File: src/rtl/if_pkg.sv
`default_nettype none
// ============================================================================
// Module      : if_pkg
// Description : Shared definitions for the MIPS instruction-fetch stage:
//               next-PC select codes, fetch FSM states, NOP word and the
//               default reset PC.
// Revision    : 1.0 - initial release
// ============================================================================
package if_pkg;

  // Next-PC select codes driven by the control unit (2'b11 behaves as PC+4)
  localparam logic [1:0] DIR_PC4 = 2'b00;
  localparam logic [1:0] DIR_J   = 2'b01;
  localparam logic [1:0] DIR_JR  = 2'b10;

  // Fetch FSM: FETCH talks to memory, HOLD parks a word during a stall
  typedef enum logic [0:0] {
    FETCH = 1'b0,
    HOLD  = 1'b1
  } if_state_e;

  localparam logic [31:0] NOP          = 32'h0000_0000;
  localparam logic [31:0] PC_RESET_DEF = 32'h0000_0000;

endpackage : if_pkg
`default_nettype wire

File: src/rtl/calc_pc_sig.sv
`default_nettype none
// ============================================================================
// Module      : calc_pc_sig
// Description : Combinational next-PC helper. Produces the sequential PC+4
//               and the redirect target selected by the control unit.
// Ports       : pc_i        - current fetch PC
//               pc4_ifid_i  - PC+4 of the instruction sitting in IF/ID
//               instr_idx_i - 26-bit jump index of the IF/ID instruction
//               dir_jr_i    - register target for jr
//               sel_dir_i   - next-PC select code
//               pc_mas4_o   - pc_i + 4 (wraps modulo 2^ANCHO)
//               target_o    - redirect target (pc_i when no jump selected)
// Revision    : 1.0 - initial release
// ============================================================================
module calc_pc_sig
  import if_pkg::*;
#(
  parameter int ANCHO = 32
) (
  input  logic [ANCHO-1:0] pc_i,
  input  logic [ANCHO-1:0] pc4_ifid_i,
  input  logic [25:0]      instr_idx_i,
  input  logic [ANCHO-1:0] dir_jr_i,
  input  logic [1:0]       sel_dir_i,
  output logic [ANCHO-1:0] pc_mas4_o,
  output logic [ANCHO-1:0] target_o
);

  // j only keeps the top nibble of the delay-slot PC
  logic unused_pc4_lo;
  assign unused_pc4_lo = ^pc4_ifid_i[ANCHO-5:0];

  assign pc_mas4_o = pc_i + ANCHO'(4);

  always_comb begin
    target_o = pc_i;
    case (sel_dir_i)
      DIR_J:   target_o = {pc4_ifid_i[ANCHO-1:ANCHO-4], instr_idx_i, 2'b00};
      DIR_JR:  target_o = dir_jr_i;
      default: target_o = pc_i;
    endcase
  end

endmodule : calc_pc_sig
`default_nettype wire

File: src/rtl/etapa_if.sv
`default_nettype none
// ============================================================================
// Module      : etapa_if
// Description : MIPS instruction-fetch stage. Holds the PC, fetches from
//               instruction memory with a ready handshake, resolves j/jr
//               redirects and owns the IF/ID pipe register (flush + stall).
// Ports       : clk, rst_n         - clock, async active-low reset
//               SEL_DIR            - next-PC select (00 PC+4, 01 j, 10 jr)
//               resetIF            - flush IF/ID (redirect request)
//               MEM_RD_I           - active-low fetch enable from control
//               stall              - hazard hold of PC and IF/ID
//               dir_jr             - jr target
//               mem_dir, mem_rd_n  - instruction memory address / request
//               mem_dato, mem_listo- instruction word / ready
//               instr_IFID, pc4_IFID, valido_IFID - IF/ID register
// Revision    : 1.0 - initial release
// ============================================================================
module etapa_if
  import if_pkg::*;
#(
  parameter int               ANCHO    = 32,
  parameter logic [ANCHO-1:0] PC_RESET = PC_RESET_DEF
) (
  input  logic             clk,
  input  logic             rst_n,
  input  logic [1:0]       SEL_DIR,
  input  logic             resetIF,
  input  logic             MEM_RD_I,
  input  logic             stall,
  input  logic [ANCHO-1:0] dir_jr,
  output logic [ANCHO-1:0] mem_dir,
  output logic             mem_rd_n,
  input  logic [ANCHO-1:0] mem_dato,
  input  logic             mem_listo,
  output logic [ANCHO-1:0] instr_IFID,
  output logic [ANCHO-1:0] pc4_IFID,
  output logic             valido_IFID
);

  if_state_e        state_q;
  logic [ANCHO-1:0] pc_q;
  logic             req_q;       // request issued, ready not yet seen
  logic             pend_q;      // redirect accepted while request in flight
  logic [ANCHO-1:0] tgt_q;
  logic [ANCHO-1:0] buf_instr_q;
  logic [ANCHO-1:0] buf_pc4_q;
  logic [ANCHO-1:0] instr_q;
  logic [ANCHO-1:0] pc4_q;
  logic             valido_q;

  logic [ANCHO-1:0] pc_mas4;
  logic [ANCHO-1:0] target;
  logic             req_active;
  logic             data_ok;
  logic             jmp;
  logic             fl_only;
  logic             deliver;

  calc_pc_sig #(
    .ANCHO (ANCHO)
  ) u_calc_pc_sig (
    .pc_i        (pc_q),
    .pc4_ifid_i  (pc4_q),
    .instr_idx_i (instr_q[25:0]),
    .dir_jr_i    (dir_jr),
    .sel_dir_i   (SEL_DIR),
    .pc_mas4_o   (pc_mas4),
    .target_o    (target)
  );

  // rst_n gates the request so an in-flight fetch is dropped the moment
  // reset asserts, and the first fetch goes out right after release.
  assign mem_rd_n   = !rst_n || (state_q == HOLD) || (MEM_RD_I && !req_q);
  assign mem_dir    = pc_q;
  assign req_active = !mem_rd_n;
  assign data_ok    = req_active && mem_listo;

  // Only a real instruction in IF/ID may steer the PC
  assign jmp     = valido_q && !stall && resetIF &&
                   ((SEL_DIR == DIR_J) || (SEL_DIR == DIR_JR));
  // Flush without a PC change: IF/ID gets a bubble, the fetch stream is
  // kept intact (an arriving word is parked in the skid buffer).
  assign fl_only = resetIF && !stall && !jmp;
  assign deliver = data_ok && !pend_q && !jmp && !fl_only && !stall;

  assign instr_IFID  = instr_q;
  assign pc4_IFID    = pc4_q;
  assign valido_IFID = valido_q;

  always_ff @(posedge clk or negedge rst_n) begin
    if (!rst_n) begin
      state_q     <= FETCH;
      pc_q        <= PC_RESET;
      req_q       <= 1'b0;
      pend_q      <= 1'b0;
      tgt_q       <= '0;
      buf_instr_q <= NOP;
      buf_pc4_q   <= '0;
      instr_q     <= NOP;
      pc4_q       <= '0;
      valido_q    <= 1'b0;
    end else begin
      case (state_q)
        FETCH: begin
          req_q <= req_active && !mem_listo;

          if (data_ok) begin
            if (pend_q || jmp) begin
              // wrong-path word: dropped, fetch restarts at the target
              pc_q   <= pend_q ? tgt_q : target;
              pend_q <= 1'b0;
            end else if (stall || fl_only) begin
              buf_instr_q <= mem_dato;
              buf_pc4_q   <= pc_mas4;
              pc_q        <= pc_mas4;
              state_q     <= HOLD;
            end else begin
              pc_q <= pc_mas4;
            end
          end else if (jmp) begin
            if (req_active) begin
              // cannot abandon the request: remember where to go next
              tgt_q  <= target;
              pend_q <= 1'b1;
            end else begin
              pc_q <= target;
            end
          end

          if (!stall) begin
            if (deliver) begin
              instr_q  <= mem_dato;
              pc4_q    <= pc_mas4;
              valido_q <= 1'b1;
            end else begin
              instr_q  <= NOP;
              pc4_q    <= '0;
              valido_q <= 1'b0;
            end
          end
        end

        HOLD: begin
          if (!stall) begin
            if (jmp) begin
              pc_q     <= target;
              state_q  <= FETCH;
              instr_q  <= NOP;
              pc4_q    <= '0;
              valido_q <= 1'b0;
            end else if (fl_only) begin
              instr_q  <= NOP;
              pc4_q    <= '0;
              valido_q <= 1'b0;
            end else begin
              instr_q  <= buf_instr_q;
              pc4_q    <= buf_pc4_q;
              valido_q <= 1'b1;
              state_q  <= FETCH;
            end
          end
        end

        default: state_q <= FETCH;
      endcase
    end
  end

endmodule : etapa_if
`default_nettype wire

File: config.mk
export PLATFORM = ihp-sg13g2
export DESIGN_NAME = etapa_if
export DESIGN_NICKNAME = d
export VERILOG_FILES = /design/src/rtl/if_pkg.sv /design/src/rtl/calc_pc_sig.sv /design/src/rtl/etapa_if.sv
export SDC_FILE = /design/constraint.sdc
export NUM_CORES = 1
export LEC_CHECK = 0
export BUFFER_PORTS_ARGS = -buffer_cell sg13g2_buf_2
export CAP_MARGIN = 30
export CORE_UTILIZATION = 30
export DETAILED_ROUTE_END_ITERATION = 8
export HOLD_SLACK_MARGIN = 0.05
export RECOVER_POWER = 25
export REMOVE_ABC_BUFFERS = 1
export SLEW_MARGIN = 20
export SYNTH_ARGS = -nofsm -noshare
export SYNTH_HDL_FRONTEND = slang
export SYNTH_SLANG_ARGS = --single-unit
File: constraint.sdc
create_clock -name clk -period 1.7 [get_ports clk]
set_clock_uncertainty 0.2 [all_clocks]
set_input_delay 0.255 -clock clk [delete_from_list [all_inputs] [get_ports clk]]
set_output_delay 0.255 -clock clk [all_outputs]
set_load 0.005 [all_outputs]
# == Word-level counts from Yosys, hierarchy flattened ==
# Index checks and enable logic that the tools add are counted.
# word_totals
elab_cells,93
reg_bits,196
inputBits,72
output_inout_bits,98
# classes
n_addsub,1
bitwise,4
eq_ne,9
mux,38
reduce_logical,31
# ops
op,count
32-bit two-way mux,17
32-bit one-hot mux with 2 select lines,4
"32-bit by 3-bit adder with 32-bit output, second input constant",1
4-bit AND reduction,4
1-bit two-way mux,15
1-bit logical AND,12
1-bit logical NOT,8
"2-bit by 1-bit inequality test with 1-bit output, second input constant",3
"3-bit inequality test, second input constant",2
1-bit logical OR,5
"2-bit inequality test, second input constant",2
1-bit NOT,4
1-bit one-hot mux with 2 select lines,2
"2-bit by 1-bit equality test with 1-bit output, second input constant",1
"2-bit equality test, second input constant",1
2-bit AND reduction,1
2-bit nonzero test,1

# == Longest topological paths before layout ==
# Gate-level depths: netlist of run 1.
# depth
word_depth,12
depth_mapped,12
ltp_nobuf,6

# == Cells and area by module ==
# A second synthesis of run 1 with hierarchy kept.
# unflattened
hier_cells,962
hier_area_um2,18169.5
# modules_own_cells
mod,seq_area_each_um2,instances,area_each_um2,cells_each
etapa_if,9601.8,1,16307.2,772
calc_pc_sig,0.0,1,1862.3,190

# == Least setup slack after synthesis of run 1 ==
# Ideal clock, no wire load.
# synth_timing
path_type,reg2reg
from,register pc_q[4] (netlist: mem_dir[4])
to,register pc4_q[31] (netlist: pc4_IFID[31])
period_less_slack_ns,1.704
setup_time_ns,0.129
arrival_ns,1.375
setup_slack_ns,-0.004
path_buffers,2
stages_incl_launch_ff,9
required_time_ns,1.371
path_cell_list,dfrbpq_1 > buf_4 > nand4_1 > buf_2 > or4_1 > nor4_2 > nand4_1 > xnor2_1 > o21ai_1
# synth_between
elab_chain_len,4
# synth_lines
element,line_no,source
start: declaration,etapa_if.sv:41,logic [ANCHO-1:0] pc_q;
start signal: assignment,etapa_if.sv:110,pc_q <= pend_q ? tgt_q : target;
start signal: assignment,etapa_if.sv:115,pc_q <= pc_mas4;
start signal: assignment,etapa_if.sv:118,pc_q <= pc_mas4;
32-bit by 3-bit adder with 32-bit output,calc_pc_sig.sv:33,assign pc_mas4_o = pc_i + ANCHO'(4);
32-bit two-way mux,etapa_if.sv:131,if (deliver) begin
32-bit two-way mux,etapa_if.sv:130,if (!stall) begin
32-bit one-hot mux with 2 select lines,etapa_if.sv:103,case (state_q)
end signal: assignment,etapa_if.sv:133,pc4_q <= pc_mas4;
end signal: assignment,etapa_if.sv:157,pc4_q <= buf_pc4_q;
end: declaration,etapa_if.sv:48,logic [ANCHO-1:0] pc4_q;
# No other way between the ends. The select of a mux whose other input is x is not followed.
# A chain may end at the register's enable or synchronous reset.

# == Worst setup path in the final report of run 1 ==
# layout_timing
from,register pc_q[5] (netlist: mem_dir[5])
to,register pc_q[31] (netlist: mem_dir[31])
# layout_between
elab_chain_len,4
# layout_lines
element,line_no,source
32-bit by 3-bit adder with 32-bit output,calc_pc_sig.sv:33,
32-bit two-way mux,etapa_if.sv:108,if (pend_q || jmp) begin
32-bit two-way mux,etapa_if.sv:107,if (data_ok) begin
32-bit one-hot mux with 2 select lines,etapa_if.sv:103,
# No other way between the ends.

==> metrics.md, run 1 <==
| Metric | Value |
|---|---|
| Mapped cell area | 17600 um^2 |
| Top cell type's share of synthesized area | 0.545 |
| Fin crit period | 1.66 ns |
| Measured slew at the worst slew-check pin | 0.275 ns |
| FF/Latch Area | 9610 um^2 |
| Max capacitance violation total | 0 |
| WP data required | 1.75 ns |
| Vias in the first global route | 9397 |
| Peak Freq | 0.601 GHz |
| Die footprint | 77000 um^2 |
| Final setup viols | 0 |
| DR iter-0 viols | 519 |
| Io pins | 170 |
| Share of layout cells above drive strength 1 | 0.222 |
| Post-synth cell types | 29 |
| Largest incremental delay on the critical path | 0.19 ns |
| Share of the yosys chip area belonging to registers | 0.545 |
| CP most frequent cell | nand4_1 |
| Starting Density | 0.306 |
| Final Hold Viols | 0 |
| Drt wl/cell | 32.4 um |
| Power density cells | 665 nW/um^2 |
| Clock transition at path regs | 0.03 ns |
| Tapcells | 0 |
| Commonest non-fill, non-tap cell in the layout | buf_2 |
| Clk Latency, worst-skew pair | 0.38 ns |
| Sink Count | 196 |
| Most frequent cells in the layout | buf_2, dfrbpq_1, buf_1 |
| CTS tree | built |
| WS Path Type | reg2reg |
| Crit Path Max Fanout | 3 |
| Rel. slew slack | 0.890 |
| DRT Wirelength | 47.2 mm |
| Mean Syn Cell Area | 17.5 um^2 |
| Static leakage | 2290 nW |
| Hold crit path type | in2reg |
| Routed vias/inst | 6.23 |
| Total GRT Usage | 0.0799 |
| GP Congestion | 0.526 |
| Failing checks | fanout limit |
| DRC violations left | 0 |
| CTS Buffer Depth | 3 |
| First-pass DRT Iterations | 4 |
| Final period util | 0.979 |
| VDD IR-drop max | 14.1 mV |
| Crit path cell chain | nand4_1, buf_4, or4_1, nor4_2, nand4_1, buf_2, buf_1, a21o_1, a22oi_1 |
| # placed instances | 1331 |
| Die span in x | 277 um |
| Port Buffers | 169 |
| Fin. max-slew vios | 0 |
| Die Ht | 277 um |
| H-tree depth | 5 |
| Synth area leaders | dfrbpq_1, o21ai_1, a22oi_1, mux2_1, nand2_1 |
| RSZ-0062 raised after global routing | yes |
| Grt total ovfl | 0 |
| Final Instance Area | 23700 um^2 |
| Largest area contributor in the netlist | dfrbpq_1 |
| Pin count of the biggest net entering global routing | 17 |
| Antenna Cells | 0 |
| Core Util, Final | 0.411 |
| Yosys warning total | 1 |
| Num CTS Buffers | 49 |
| Multi-input gate area | 7110 um^2 |
| Area Overhead vs Synth | 34.4% |
| Max-fanout violation count | 1 |
| Crit path max-delay cell type | dfrbpq_2 |
| CP Capture Type | flip-flop |
| First-pass GRT wire length | 70.2 mm |
| Core area | 57600 um^2 |
| Dpl hpwl | 37.1 mm |
| Status | finished, violations left |
| Placed Area | 21000 um^2 |
| Layout Cells excl Fill | 1456 |
| DR vias | 9078 |
| Startpoint class of the critical path | flip-flop |
| Antenna violations before repair | 0 |
| Num rows | 63 |
| Setup TNS | 0 ns |
| Syn Inst Count | 1007 |
| CTS Root Cell | buf_8 |
| Worst hold margin | 0.0708 ns |
| FILL cells | 3552 |
| Crit path DAT | 1.71 ns |
| Synthesized flop and latch total | 196 |
| Detail Route Antenna Nets | 0 |
| Nets | 1526 |
metrics by stage:
stage	worst slack (ns)	total power, mW
floorplan	-1.86	9.88
detailed placement	-0.0476	11.4
finish	0.0356	15.8
global route	-0.0504	16.4
CTS	0.0213	15.8
global placement	-0.0422	11.4
cells in the mapped netlist, drive strengths merged:
library cell,number
a21o,8
a21oi,25
a221oi,31
a22oi,104
and2,18
and3,3
and4,6
buf,100
dfrbpq,196
inv,31
mux2,62
nand2,148
nand2b,12
nand3,12
nand3b,4
nand4,10
nor2,33
nor2b,29
nor3,7
nor4,5
o21ai,129
or2,3
or3,1
or4,1
xnor2,22
xor2,7
report_power, final:
| part | internal (mW) | switching [mW] | total [mW] |
|---|---|---|---|
| sequential | 8.01 | 0.509 | 8.52 |
| combinational | 1.43 | 1.56 | 2.99 |
| clock | 2.80 | 1.44 | 4.24 |
final cells by class:
| type | instances | area share |
|---|---|---|
| clock buffer | 49 | 0.0635 |
| clock inverter | 4 | 0.000919 |
| sequential | 196 | 0.405 |
| inverter | 31 | 0.00712 |
| timing repair buffer | 496 | 0.223 |
| multi-input combinational | 680 | 0.300 |
critical path, delay by kind of cell (launching register included):
kind            cells  cell delay, ns
compound gates      2            0.18
simple gates        4            0.65
buf+inv             3            0.31
flops               1            0.19
cells by family (layout without fill, tap and decap cells):
| logic type | count (synthesis) | in the layout | synth area share |
|---|---|---|---|
| multiplexers | 62 | 62 | 0.0638 |
| AND/OR/NAND/NOR | 292 | 292 | 0.138 |
| flip-flops | 196 | 196 | 0.545 |
| AO/OA/AOI/OAI | 297 | 297 | 0.175 |
| buffers and inverters | 131 | 580 | 0.0554 |
| XOR/XNOR | 29 | 29 | 0.0239 |
routing by layer:
| metal | vias to the layer above | wire length, um | global-route usage |
|---|---|---|---|
| Metal1 | 4624 | - | - |
| Metal2 | 4259 | 23400 | 0.186 |
| Metal3 | 195 | 22600 | 0.137 |
| Metal4 | 0 | 1190 | 0.00118 |
| Metal5 | - | 0 | 0 |
worst paths after layout:
kind	slack, ns	to	start	cells after the start
max	0.04	mem_dir[31]$_DFFE_PN0P_	mem_dir[5]$_DFFE_PN0P_	9
min in group asynchronous	0.14	tgt_q[9]$_DFFE_PN0P_	rst_n	2
max reg2reg	0.04	mem_dir[31]$_DFFE_PN0P_	mem_dir[5]$_DFFE_PN0P_	9
max in group asynchronous	0.19	buf_instr_q[28]$_DFFE_PN0P_	rst_n	6
min	0.07	tgt_q[25]$_DFFE_PN0P_	dir_jr[25]	5
min reg2reg	0.08	buf_pc4_q[28]$_DFFE_PN0P_	buf_pc4_q[28]$_DFFE_PN0P_	2
state kept, by name, summed over array words and instances (netlist names):
| register | cells |
|---|---|
| valido_IFID | 1 |
| pend_q | 1 |
| mem_dir | 32 |
| buf_pc4_q | 32 |
| buf_instr_q | 32 |
| pc4_IFID | 32 |
| tgt_q | 32 |
| state_q | 1 |
| req_q | 1 |
| instr_IFID | 32 |
timing repair:
action	in CTS	in global routing
resized for setup	2	27
endpoints found under the setup margin	6	96
hold endpoints to repair	92	3
setup buffers	2	13
hold buffers	55	3
pin swaps	4	24
No activity file was read; power rests on OpenSTA's default activity.
==> run 2: changes to the inputs <==
==> constraint.sdc (replaced) <==
create_clock -name clk -period 1.7 [get_ports clk]
set_clock_uncertainty 0.2 [all_clocks]
set_input_delay 0.085 -clock clk [delete_from_list [all_inputs] [get_ports clk]]
set_output_delay 0.085 -clock clk [all_outputs]
set_load 0.005 [all_outputs]
==> metrics.md, run 2 (synthesized netlist as in run 1, its figures left out) <==
| Metric | Value |
|---|---|
| Max capacitance violation total | 0 |
| First-pass GRT wire length | 68.0 mm |
| VDD IR-drop max | 11.7 mV |
| Num CTS Buffers | 49 |
| Worst hold margin | 0.0674 ns |
| Core Util, Final | 0.401 |
| Rel. slew slack | 0.885 |
| Die footprint | 77000 um^2 |
| Comb power frac | 0.182 |
| Vias in the first global route | 9274 |
| Antenna violations before repair | 0 |
| Grt total ovfl | 0 |
| Nets | 1493 |
| Antenna Cells | 0 |
| Core area | 57600 um^2 |
| Fin crit period | 1.65 ns |
| Multi-input gate area | 7100 um^2 |
| H-tree depth | 5 |
| Pwr Total | 15.6 mW |
| Startpoint class of the critical path | flip-flop |
| R2R Setup Slk | 0.05 ns |
| Pin count of the biggest net entering global routing | 17 |
| Sink Count | 196 |
| Final setup viols | 0 |
| Die span in x | 277 um |
| Clk Latency, worst-skew pair | 0.38 ns |
| Detail Route Antenna Nets | 0 |
| Failing checks | fanout limit |
| CTS Buffer Depth | 3 |
| Crit path DAT | 1.70 ns |
| Share of layout cells above drive strength 1 | 0.150 |
| CP Capture Type | flip-flop |
| Io pins | 170 |
| Sequential fraction of design power | 0.545 |
| Port Buffers | 169 |
| WP data required | 1.75 ns |
| FILL cells | 3564 |
| GP Congestion | 0.524 |
| Starting Density | 0.306 |
| Static leakage | 2310 nW |
| Measured slew at the worst slew-check pin | 0.289 ns |
| DR vias | 8992 |
| Largest incremental delay on the critical path | 0.24 ns |
| Total GRT Usage | 0.0780 |
| Peak Freq | 0.607 GHz |
| Placement Setup Slack | -0.0312 ns |
| Crit path max-delay cell type | or4_1 |
| WS Path Type | reg2reg |
| FF/Latch Area | 9600 um^2 |
| DRT Wirelength | 46.3 mm |
| Hold crit path type | in2reg |
| Fin. max-slew vios | 0 |
| Die Ht | 277 um |
| Dpl hpwl | 36.3 mm |
| Clock transition at path regs | 0.03 ns |
| Drt wl/cell | 32.6 um |
| RSZ-0062 raised after global routing | yes |
| Area Overhead vs Synth | 31.0% |
| Power density cells | 675 nW/um^2 |
| First-pass DRT Iterations | 5 |
| Num rows | 63 |
| Max-fanout violation count | 1 |
| Part of the power in the clock network | 0.273 |
| DR iter-0 viols | 469 |
| Sw frac | 0.223 |
| Internal Power | 12.1 mW |
| Routed vias/inst | 6.32 |
| CP most frequent cell | nand4_1 |
| Crit path cell chain | nand4_1, buf_4, or4_1, nor4_2, buf_2, nand4_1, a21o_1, o21ai_1 |
| Final worst setup slack | 0.0515 ns |
| Switching Power | 3.47 mW |
| CTS tree | built |
| Tapcells | 0 |
| Final period util | 0.970 |
| Most frequent cells in the layout | buf_1, dfrbpq_1, nand2_1 |
| CTS Root Cell | buf_8 |
| Status | finished, violations left |
| DRC violations left | 0 |
| Commonest non-fill, non-tap cell in the layout | buf_1 |
| Crit Path Max Fanout | 5 |
| Final Hold Viols | 0 |
==> run 2: cell count changes in the layout (fill, tap and decap cells not counted), moves of 2 or more <==
| cell | previous run | this run |
|---|---|---|
| buf_2 | 203 | 127 |
| buf_1 | 180 | 225 |
| dlygate4sd3_1 | 57 | 83 |
| buf_8 | 73 | 49 |
| dfrbpq_1 | 192 | 195 |
| dfrbpq_2 | 4 | 1 |
| buf_4 | 14 | 12 |
==> run 2: metrics by stage <==
stage / setup TNS (ns) / instance area (um^2) / cells
6_report: 0 / 23100 / 1423
5_1_grt: 0 / 23100 / 1423
4_1_cts: 0 / 23100 / 1414
3_5_place_dp: -0.199 / 20200 / 1280
3_3_place_gp: -0.00669 / 20200 / 1280
2_1_floorplan: -176.04 / 16800 / 907
==> run 2: power groups by stage <==
stage	sequential [mW]	combinational, mW	clock [mW]
5_1_grt	8.59	3.17	4.48
6_report	8.50	2.84	4.25
2_1_floorplan	8.55	1.33	0
3_5_place_dp	8.55	2.77	0
4_1_cts	8.50	2.91	4.29
3_3_place_gp	8.51	2.72	0
==> run 2: cell type report <==
| cell class | count | share of cell area |
|---|---|---|
| Clock inverter | 4 | 0.000943 |
| Clock buffer | 49 | 0.0651 |
| Timing Repair Buffer | 463 | 0.203 |
| Multi-Input combinational cell | 680 | 0.308 |
| Inverter | 31 | 0.00731 |
| Sequential cell | 196 | 0.416 |
==> run 2: repair_timing <==
action | in CTS | in global routing
pin swaps | 1 | 5
gates resized for setup | 2 | 14
setup buffers | 1 | 6
hold buffers | 80 | 3
endpoints found under the setup margin | 8 | 99
hold endpoints to repair | 147 | 3
==> run 2: routing by layer <==
layer / part of all wire / GRT usage / wire, um
Metal2: 0.50 / 0.180 / 23000
Metal3: 0.48 / 0.135 / 22300
Metal4: 0.021 / 0.0000560 / 991
Metal5: 0.00045 / 0 / 21
==> run 2: final timing paths <==
| path | start | endpoint | depth (start not counted) |
|---|---|---|---|
| worst max-delay path | mem_dir[5]$_DFFE_PN0P_ | mem_dir[29]$_DFFE_PN0P_ | 8 |
| max in group asynchronous | rst_n | buf_instr_q[24]$_DFFE_PN0P_ | 7 |
| worst min register to register | buf_pc4_q[7]$_DFFE_PN0P_ | buf_pc4_q[7]$_DFFE_PN0P_ | 2 |
| min in group asynchronous | rst_n | valido_IFID$_DFFE_PN0P_ | 3 |
| worst max register to register | mem_dir[5]$_DFFE_PN0P_ | mem_dir[29]$_DFFE_PN0P_ | 8 |
| worst min-delay path | SEL_DIR[0] | tgt_q[0]$_DFFE_PN0P_ | 5 |
==> run 2: worst max-delay path: cells and delay by family (launching register included) <==
kind                   cells  cell delay (ns)
buffers and inverters      2             0.27
AO/OA/AOI/OAI              2             0.20
AND/OR/NAND/NOR            4             0.67
flip-flops                 1             0.19
